$ cat config.mk
export PLATFORM = ihp-sg13g2
export DESIGN_NAME = mips_pipe
export DESIGN_NICKNAME = d
export VERILOG_FILES = /design/src/rtl/mips_pkg.sv /design/src/rtl/mips_hazard.sv /design/src/rtl/regfile.sv /design/src/rtl/mips_pipe.sv
export SDC_FILE = /design/constraint.sdc
export NUM_CORES = 2
export LEC_CHECK = 0
export BUFFER_PORTS_ARGS = -buffer_cell sg13g2_buf_1
export CORE_ASPECT_RATIO = 1.4
export CORE_MARGIN = 20
export CORE_UTILIZATION = 35
export CTS_BUF_LIST = sg13g2_buf_2
export DETAILED_ROUTE_END_ITERATION = 12
export GPL_ROUTABILITY_DRIVEN = 0
export PLACE_DENSITY = 0.6
export REMOVE_ABC_BUFFERS = 1
export SYNTH_ARGS = -nofsm -noshare
export SYNTH_HDL_FRONTEND = slang
export SYNTH_SLANG_ARGS = --single-unit
export TNS_END_PERCENT = 100
$ cat constraint.sdc
create_clock -name clk -period 10.35 [get_ports clk]
set_clock_uncertainty 0.2 [all_clocks]
set_input_delay 3.105 -clock clk [delete_from_list [all_inputs] [get_ports clk]]
set_output_delay 3.105 -clock clk [all_outputs]
set_load 0.02 [all_outputs]
$ cat src/rtl/mips_pkg.sv
// mips_pkg: shared opcodes, decoded-op enum, forwarding-select enum and the
// four pipeline-register structs of the mips_pipe core.
package mips_pkg;

  localparam logic [5:0] OP_RTYPE = 6'h00;
  localparam logic [5:0] OP_J     = 6'h02;
  localparam logic [5:0] OP_BEQ   = 6'h04;
  localparam logic [5:0] OP_BNE   = 6'h05;
  localparam logic [5:0] OP_ADDIU = 6'h09;
  localparam logic [5:0] OP_LW    = 6'h23;
  localparam logic [5:0] OP_SW    = 6'h2B;
  localparam logic [5:0] FN_ADDU  = 6'h21;
  localparam logic [5:0] FN_SUBU  = 6'h23;

  typedef enum logic [3:0] {
    I_NOP, I_ADDU, I_SUBU, I_ADDIU, I_LW, I_SW, I_BEQ, I_BNE, I_J
  } op_t;

  typedef enum logic [1:0] {NONE, EXMEM, MEMWB} fwd_sel_t;

  typedef struct packed {
    logic        valid;
    logic [31:0] pc;
    logic [31:0] instr;
  } ifid_t;

  typedef struct packed {
    logic        valid;
    logic [31:0] pc;
    op_t         op;
    logic [4:0]  rs_num;
    logic [4:0]  rt_num;
    logic [31:0] rs_val;
    logic [31:0] rt_val;
    logic [31:0] imm;
    logic        wr_en;
    logic [4:0]  wr_num;
    logic [31:0] br_target;
  } idex_t;

  typedef struct packed {
    logic        valid;
    logic [31:0] pc;
    logic        is_lw;
    logic        is_sw;
    logic        wr_en;
    logic [4:0]  wr_num;
    logic [31:0] alu;
    logic [31:0] st_data;
  } exmem_t;

  typedef struct packed {
    logic        valid;
    logic [31:0] pc;
    logic        wr_en;   // already qualified by valid
    logic [4:0]  wr_num;
    logic [31:0] wr_data;
  } memwb_t;

  // Anything not recognised decodes to I_NOP.
  function automatic op_t decode_op(input logic [31:0] instr);
    op_t op;
    op = I_NOP;
    case (instr[31:26])
      OP_RTYPE: begin
        if (instr[5:0] == FN_ADDU)      op = I_ADDU;
        else if (instr[5:0] == FN_SUBU) op = I_SUBU;
      end
      OP_ADDIU: op = I_ADDIU;
      OP_LW:    op = I_LW;
      OP_SW:    op = I_SW;
      OP_BEQ:   op = I_BEQ;
      OP_BNE:   op = I_BNE;
      OP_J:     op = I_J;
      default:  op = I_NOP;
    endcase
    return op;
  endfunction

endpackage

$ cat src/rtl/mips_hazard.sv
// mips_hazard: combinational hazard unit for mips_pipe.
// Produces EX operand forwarding selects (EX/MEM beats MEM/WB), the ID stall
// (load-use when FORWARDING=1, full interlock on EX/MEM producers when 0) and
// the IF/ID and ID/EX squash controls. A taken branch overrides any stall.
// Ports: id_* describe the ID instruction, ex_* the ID/EX register,
//        mem_* the EX/MEM register, wb_* the MEM/WB register; br_taken from EX.
module mips_hazard import mips_pkg::*; #(
  parameter bit FORWARDING = 1'b1
) (
  input  logic       id_valid,
  input  logic       id_use_rs,
  input  logic       id_use_rt,
  input  logic       id_jump,
  input  logic [4:0] id_rs,
  input  logic [4:0] id_rt,
  input  logic       ex_valid,
  input  logic       ex_is_lw,
  input  logic       ex_wr_en,
  input  logic [4:0] ex_wr_num,
  input  logic [4:0] ex_rs,
  input  logic [4:0] ex_rt,
  input  logic       mem_valid,
  input  logic       mem_wr_en,
  input  logic [4:0] mem_wr_num,
  input  logic       wb_wr_en,
  input  logic [4:0] wb_wr_num,
  input  logic       br_taken,
  output fwd_sel_t   fwd_a,
  output fwd_sel_t   fwd_b,
  output logic       stall,
  output logic       flush_ifid,
  output logic       flush_idex
);

  logic ex_hit, mem_hit, stall_raw;
  fwd_sel_t sel_a, sel_b;

  // wr_en is never set for $0 destinations, so no zero-register compare here.
  assign ex_hit  = ex_valid && ex_wr_en &&
                   ((id_use_rs && ex_wr_num == id_rs) || (id_use_rt && ex_wr_num == id_rt));
  assign mem_hit = mem_valid && mem_wr_en &&
                   ((id_use_rs && mem_wr_num == id_rs) || (id_use_rt && mem_wr_num == id_rt));

  // WB producers are covered by the regfile bypass, so only EX/MEM matter.
  assign stall_raw = id_valid && (FORWARDING ? (ex_hit && ex_is_lw) : (ex_hit || mem_hit));

  always_comb begin
    sel_a = NONE;
    sel_b = NONE;
    if (mem_valid && mem_wr_en && mem_wr_num == ex_rs) sel_a = EXMEM;
    else if (wb_wr_en && wb_wr_num == ex_rs)           sel_a = MEMWB;
    if (mem_valid && mem_wr_en && mem_wr_num == ex_rt) sel_b = EXMEM;
    else if (wb_wr_en && wb_wr_num == ex_rt)           sel_b = MEMWB;
  end

  assign fwd_a      = FORWARDING ? sel_a : NONE;
  assign fwd_b      = FORWARDING ? sel_b : NONE;
  assign stall      = stall_raw && !br_taken;
  assign flush_idex = br_taken || stall_raw;
  assign flush_ifid = br_taken || id_jump;

endmodule

$ cat src/rtl/regfile.sv
// regfile: 32 x 32-bit register file, two async read ports, one write port.
// $0 reads as zero and ignores writes. $29/$31 take parameterised reset values.
// Ports: clk, reset (async, active-low), rs_num/rt_num -> rs_data/rt_data,
//        wr_en/wr_num/wr_data (written on posedge).
module regfile #(
  parameter logic [31:0] sp_init = 32'h0,
  parameter logic [31:0] ra_init = 32'h0
) (
  input  logic        clk,
  input  logic        reset,
  input  logic [4:0]  rs_num,
  input  logic [4:0]  rt_num,
  output logic [31:0] rs_data,
  output logic [31:0] rt_data,
  input  logic        wr_en,
  input  logic [4:0]  wr_num,
  input  logic [31:0] wr_data
);

  logic [31:0][31:0] regs;

  always_ff @(posedge clk or negedge reset) begin
    if (!reset) begin
      regs     <= '0;
      regs[29] <= sp_init;
      regs[31] <= ra_init;
    end else if (wr_en && wr_num != 5'd0) begin
      regs[wr_num] <= wr_data;
    end
  end

  assign rs_data = (rs_num == 5'd0) ? 32'h0 : regs[rs_num];
  assign rt_data = (rt_num == 5'd0) ? 32'h0 : regs[rt_num];

endmodule

$ cat src/rtl/mips_pipe.sv
// mips_pipe: five-stage (IF ID EX MEM WB) MIPS integer core executing addu,
// subu, addiu, lw, sw, beq, bne, j. j resolves in ID (1 bubble), beq/bne in EX
// (2 bubbles when taken). No delay slots.
// Ports: clk, reset (async, active-low); instr_addr/instr_in fetch port;
//        data_addr/data_in/data_out/data_rd_wr data port (rd_wr=0 on store);
//        retire_* describe the instruction currently in WB.
module mips_pipe import mips_pkg::*; #(
  parameter logic [31:0] pc_init    = 32'h0,
  parameter logic [31:0] sp_init    = 32'h0,
  parameter logic [31:0] ra_init    = 32'h0,
  parameter bit          FORWARDING = 1'b1
) (
  input  logic        clk,
  input  logic        reset,
  output logic [31:0] instr_addr,
  input  logic [31:0] instr_in,
  output logic [31:0] data_addr,
  input  logic [31:0] data_in,
  output logic [31:0] data_out,
  output logic        data_rd_wr,
  output logic        retire_valid,
  output logic [31:0] retire_pc,
  output logic        retire_wr_en,
  output logic [4:0]  retire_wr_num,
  output logic [31:0] retire_wr_data
);

  logic [31:0] pc;
  ifid_t  ifid;
  idex_t  idex;
  exmem_t exmem;
  memwb_t memwb;

  // ---------------- ID ----------------
  op_t         id_op;
  logic [4:0]  id_rs, id_rt, id_rd, id_dst;
  logic        id_use_rs, id_use_rt, id_has_dst, id_wr_en, id_jump;
  logic [31:0] id_imm, id_pc4, id_br_target, id_j_target;
  logic [31:0] rf_rs, rf_rt, id_rs_val, id_rt_val;

  assign id_op        = decode_op(ifid.instr);
  assign id_rs        = ifid.instr[25:21];
  assign id_rt        = ifid.instr[20:16];
  assign id_rd        = ifid.instr[15:11];
  assign id_imm       = {{16{ifid.instr[15]}}, ifid.instr[15:0]};
  assign id_pc4       = ifid.pc + 32'd4;
  assign id_br_target = id_pc4 + {id_imm[29:0], 2'b00};
  assign id_j_target  = {id_pc4[31:28], ifid.instr[25:0], 2'b00};

  assign id_use_rs  = id_op inside {I_ADDU, I_SUBU, I_ADDIU, I_LW, I_SW, I_BEQ, I_BNE};
  assign id_use_rt  = id_op inside {I_ADDU, I_SUBU, I_SW, I_BEQ, I_BNE};
  assign id_has_dst = id_op inside {I_ADDU, I_SUBU, I_ADDIU, I_LW};
  assign id_dst     = (id_op inside {I_ADDU, I_SUBU}) ? id_rd : id_rt;
  assign id_wr_en   = id_has_dst && (id_dst != 5'd0);
  assign id_jump    = ifid.valid && (id_op == I_J);

  regfile #(.sp_init(sp_init), .ra_init(ra_init)) u_rf (
    .clk     (clk),
    .reset   (reset),
    .rs_num  (id_rs),
    .rt_num  (id_rt),
    .rs_data (rf_rs),
    .rt_data (rf_rt),
    .wr_en   (memwb.wr_en),
    .wr_num  (memwb.wr_num),
    .wr_data (memwb.wr_data)
  );

  // WB-to-ID bypass: a value being written this cycle is visible in ID.
  assign id_rs_val = (memwb.wr_en && memwb.wr_num == id_rs) ? memwb.wr_data : rf_rs;
  assign id_rt_val = (memwb.wr_en && memwb.wr_num == id_rt) ? memwb.wr_data : rf_rt;

  // ---------------- EX ----------------
  fwd_sel_t    fwd_a, fwd_b;
  logic [31:0] ex_a, ex_b, ex_alu;
  logic        br_taken, stall, flush_ifid, flush_idex;

  always_comb begin
    case (fwd_a)
      EXMEM:   ex_a = exmem.alu;
      MEMWB:   ex_a = memwb.wr_data;
      default: ex_a = idex.rs_val;
    endcase
    case (fwd_b)
      EXMEM:   ex_b = exmem.alu;
      MEMWB:   ex_b = memwb.wr_data;
      default: ex_b = idex.rt_val;
    endcase
    case (idex.op)
      I_ADDU:              ex_alu = ex_a + ex_b;
      I_SUBU:              ex_alu = ex_a - ex_b;
      I_ADDIU, I_LW, I_SW: ex_alu = ex_a + idex.imm;
      default:             ex_alu = 32'h0;
    endcase
    br_taken = idex.valid && ((idex.op == I_BEQ && ex_a == ex_b) ||
                              (idex.op == I_BNE && ex_a != ex_b));
  end

  mips_hazard #(.FORWARDING(FORWARDING)) u_hz (
    .id_valid   (ifid.valid),
    .id_use_rs  (id_use_rs),
    .id_use_rt  (id_use_rt),
    .id_jump    (id_jump),
    .id_rs      (id_rs),
    .id_rt      (id_rt),
    .ex_valid   (idex.valid),
    .ex_is_lw   (idex.op == I_LW),
    .ex_wr_en   (idex.wr_en),
    .ex_wr_num  (idex.wr_num),
    .ex_rs      (idex.rs_num),
    .ex_rt      (idex.rt_num),
    .mem_valid  (exmem.valid),
    .mem_wr_en  (exmem.wr_en),
    .mem_wr_num (exmem.wr_num),
    .wb_wr_en   (memwb.wr_en),
    .wb_wr_num  (memwb.wr_num),
    .br_taken   (br_taken),
    .fwd_a      (fwd_a),
    .fwd_b      (fwd_b),
    .stall      (stall),
    .flush_ifid (flush_ifid),
    .flush_idex (flush_idex)
  );

  // ---------------- pipeline registers ----------------
  always_ff @(posedge clk or negedge reset) begin
    if (!reset) begin
      pc    <= pc_init;
      ifid  <= '0;
      idex  <= '0;
      exmem <= '0;
      memwb <= '0;
    end else begin
      // IF
      if (br_taken)    pc <= idex.br_target;
      else if (!stall) pc <= id_jump ? id_j_target : pc + 32'd4;

      if (flush_ifid) begin
        ifid <= '0;
      end else if (!stall) begin
        ifid.valid <= 1'b1;
        ifid.pc    <= pc;
        ifid.instr <= instr_in;
      end

      // ID -> EX; a stall or taken branch leaves a bubble behind
      if (flush_idex) begin
        idex <= '0;
      end else begin
        idex.valid     <= ifid.valid;
        idex.pc        <= ifid.pc;
        idex.op        <= id_op;
        idex.rs_num    <= id_rs;
        idex.rt_num    <= id_rt;
        idex.rs_val    <= id_rs_val;
        idex.rt_val    <= id_rt_val;
        idex.imm       <= id_imm;
        idex.wr_en     <= id_wr_en;
        idex.wr_num    <= id_dst;
        idex.br_target <= id_br_target;
      end

      // EX -> MEM
      exmem.valid   <= idex.valid;
      exmem.pc      <= idex.pc;
      exmem.is_lw   <= idex.op == I_LW;
      exmem.is_sw   <= idex.op == I_SW;
      exmem.wr_en   <= idex.wr_en;
      exmem.wr_num  <= idex.wr_num;
      exmem.alu     <= ex_alu;
      exmem.st_data <= ex_b;

      // MEM -> WB
      memwb.valid   <= exmem.valid;
      memwb.pc      <= exmem.pc;
      memwb.wr_en   <= exmem.valid && exmem.wr_en;
      memwb.wr_num  <= exmem.wr_num;
      memwb.wr_data <= exmem.is_lw ? data_in : exmem.alu;
    end
  end

  assign instr_addr     = pc;
  assign data_addr      = exmem.alu;
  assign data_out       = exmem.st_data;
  assign data_rd_wr     = !(exmem.valid && exmem.is_sw);
  assign retire_valid   = memwb.valid;
  assign retire_pc      = memwb.pc;
  assign retire_wr_en   = memwb.wr_en;
  assign retire_wr_num  = memwb.wr_num;
  assign retire_wr_data = memwb.wr_data;

endmodule

==> impl_summary.log <==
INFO  metric io_buffer_count = 233
INFO  metric globalRouteTotalUtil = 10.2%
INFO  metric drt_wl_total = approximately 380000 um
INFO  metric post-layout-total-power = 11.2 mW
INFO  metric die_height = 795 um
INFO  metric synth-seq-cells = about 1400
INFO  metric fp.dieW = 580 um
INFO  metric synth_top_cell_area_share = 49.0%
INFO  metric synthesis.yosys.warnings = 1
INFO  metric result_of_the_run = complete, but fails checks
INFO  metric antenna_left = 0
INFO  metric num_io_pins = 234
INFO  metric core_area = 405000 um^2
INFO  metric synth.top_cells.by_area = sg13g2_dfrbpq_1, sg13g2_mux2_1, sg13g2_mux4_1
INFO  metric filler_cell_count = roughly 25000
INFO  metric vdd_drop_max = 0.00244 V
INFO  metric setup_viol = 0
INFO  metric layout-drive-gt1-share = 5.79%
INFO  metric post_route_worst_hold_slack = -0.000927 ns
INFO  metric rsz_0062_raised_after_global_routing = no
INFO  metric fp-row-count = 199
INFO  metric post-place-ws = roughly 4.2 ns
INFO  metric synth_compound_area_share = ~6.3%
INFO  metric cts_sinks = 1428
INFO  metric postCtsResizedCells = 0
INFO  metric detailedPlacementHpwl = 289000 um
INFO  metric wire_length_of_the_first_global_routing_pass = about 530000 um
INFO  metric post_cts.repair.setup_buffers = 0
INFO  metric min_path_type = reg -> reg
INFO  metric crit_path_max_fanout = 8
INFO  metric pins_over_their_fanout_limit = 2
INFO  metric synth_area_per_cell = around 22 um^2
INFO  metric syn2layout_area_growth = 4.27%
INFO  metric final.period_utilization = a little under three fifths
INFO  metric h-tree-depth = 6
INFO  metric max_slew.worst_pin.slew = roughly 1.7 ns
INFO  metric crit_path_end_kind = flop
INFO  metric syn-instance-count = 6603
INFO  metric nNetsFinal = between 7000 and 8000
INFO  metric timing_worst_setup_path_type = reg -> reg
INFO  metric seqCellArea = 70000 um^2
INFO  metric most_common_library_cell_in_the_layout_ignoring_fill_and_taps = sg13g2_dfrbpq_1
INFO  metric fp.dieArea = 461000 um^2
INFO  metric drtIter0Drc = approximately 4600
INFO  metric wire_per_inst = 50.6 um
INFO  metric p_leak = 16800 nW
INFO  metric routed_via_density = 7.63
INFO  metric worst-endpoint-required = 10.86 ns
INFO  metric grt_start_max_net_pins = 9
INFO  metric clockRootBuffer = sg13g2_buf_2
INFO  metric clk-insertion-delay-late = 0.89 ns
INFO  metric timing.critical_path.arrival = 6.31 ns
INFO  metric tap-cell-count = 0
INFO  metric final_period_minus_worst_setup_slack = 5.80 ns
INFO  metric synth_cell_types = 36
INFO  metric violated_checks = negative hold slack, max-fanout violations
INFO  metric max_cap_violations = 0
INFO  metric antenna_found_initial = 13
INFO  metric worst_setup_hold_path_clk_slew = ~0.060 ns
INFO  metric yosys.area_share.xor_xnor = around 2.2%
INFO  metric multiInputGateArea = 64000 um^2
INFO  metric synth_largest_area_cell = sg13g2_dfrbpq_1
INFO  metric yosysSeqAreaShare = 49.0%
INFO  metric maxClockFrequency = 172 MHz
INFO  metric globalRouteOverflowTotal = 0
INFO  metric clockBufferDepth = 4
INFO  metric dominant_combinational_cell_family_by_area_after_synthesis = multiplexers
INFO  metric muxShareOfSynthArea = 29.2%
INFO  metric grt_pass1_vias = 56872
INFO  metric synthesis.area = 143000 um^2
INFO  metric power_density = between 70 and 80 nW/um^2
INFO  metric vias = approximately 57000
INFO  metric dr.pass1.iters = 7
INFO  metric finalHoldViolations = 1
INFO  metric cts_tree = done
INFO  metric drcViolationCount = 0
INFO  metric final_max_slew_viol_count = 0
INFO  metric final_cell_mix = sg13g2_dfrbpq_1, sg13g2_buf_1, sg13g2_mux2_1
INFO  metric timing.slew.headroom = 30.7%
INFO  metric initial_utilization = 35.2%
INFO  metric critical_path.startpoint_type = flop
INFO  metric cts_made_buffers = 393
INFO  metric synth_simple_gate_area_share = slightly above 7%
INFO  metric setup_slack = 4.55 ns
## cell type report
cell class / count / area share [%]
repair buffers: 1253 / 6.18
clock buffers: 393 / 2.40
clock inverters: 181 / 0.710
diodes: 4 / 0.0146
multi-input cells: 4072 / 43.1
flip-flops and latches: 1428 / 47.0
inverters: 165 / 0.605
## kinds of logic after synthesis
logic type,count (synthesis)
AOI/OAI and AO/OA,909
DFF,1428
buffers and inverters,1103
muxes,1731
xor gates and xnor gates,212
and+or+nand+nor,1220
## power breakdown
part	internal [mW]	total [mW]	switching, mW
Combinational	0.495	1.08	0.583
Sequential	7.72	7.87	0.146
Clock	0.805	2.30	1.48
Total	9.02	11.2	2.20
## through the flow
stage          util [%]  TNS, ns  instances  cell area (um^2)  hold WS [ns]
2_1_floorplan         -  -121.20       5665            135000       -0.0164
3_3_place_gp       35.5        0       6909            144000       -0.0161
3_5_place_dp       35.5        0       6909            144000       -0.0158
4_1_cts            36.7        0       7492            149000      0.000245
5_1_grt            36.7        0       7492            149000       0.00338
6_report           36.7        0       7496            149000     -0.000927
## layer usage
layer / track usage (%) / share of wire [%] / up-vias / wire (um)
Metal5: 0.0583 / 0.30 / - / 1140
Metal4: 0.722 / 5.6 / 67 / 21200
Metal3: 15.7 / 43 / 2121 / 162000
Metal2: 25.2 / 51 / 28239 / 195000
Metal1: - / - / 26733 / -
## timing repair
action	CTS	global route
endpoints found under the setup margin	0	0
endpoints found under the hold margin	9	0
hold buffers	9	0
## registers in the layout, indices dropped and copies added, names as in the netlist
signal	flops
exmem	41
idex	163
retire_pc	32
retire_wr_num	5
id_j_target	10
id_imm	16
retire_wr_en	1
data_out	32
retire_valid	1
instr_addr	32
retire_wr_data	32
ifid	39
data_addr	32
u_rf.regs	992
## synth_stat cells, drive strengths merged
master,n
dfrbpq,1428
nor3,61
mux2,1219
nand2b,74
nor2,349
nand4,41
a22oi,235
xnor2,155
a21o,37
nand3,84
nor4,19
nand2,266
xor2,57
or3,13
a21oi,305
nand3b,13
or4,6
and3,23
buf,938
and2,90
or2,33
o21ai,303
a221oi,29
mux4,512
nor2b,137
and4,11
inv,165
## path summary, 6_finish.rpt
check / slack (ns) / end / from / cells after the start
setup / recovery: 4.55 / idex[83] / retire_wr_num[2] / 24
hold / removal: -0.0009 / exmem[100] / idex[176] / 0
setup reg to reg: 4.55 / idex[83] / retire_wr_num[2] / 24
hold reg to reg: -0.0009 / exmem[100] / idex[176] / 0
max in group asynchronous: 5.08 / u_rf.regs[817] / reset / 10
min in group asynchronous: 2.70 / u_rf.regs[971] / reset / 2
## worst max-delay path, stage by stage, from the launching register on
cell and delay [ns]:
sg13g2_dfrbpq_1 0.22, sg13g2_xor2_1 0.17, sg13g2_nand2b_1 0.28, sg13g2_nor2_1 0.64
sg13g2_buf_1 0.37, sg13g2_buf_1 0.21, sg13g2_a21oi_1 0.10, sg13g2_o21ai_1 0.32
sg13g2_nand2b_1 0.17, sg13g2_nand2_1 0.12, sg13g2_nor4_1 0.17, sg13g2_nand4_1 0.20
sg13g2_nor4_1 0.18, sg13g2_and4_1 0.31, sg13g2_xnor2_1 0.10, sg13g2_or3_1 0.26
sg13g2_nand2_1 0.16, sg13g2_buf_1 0.19, sg13g2_buf_1 0.22, sg13g2_buf_1 0.23
sg13g2_buf_1 0.20, sg13g2_buf_1 0.19, sg13g2_buf_1 0.17, sg13g2_buf_1 0.16
sg13g2_nor2_1 0.07
Note: power is estimated with default switching activity, not from simulation.
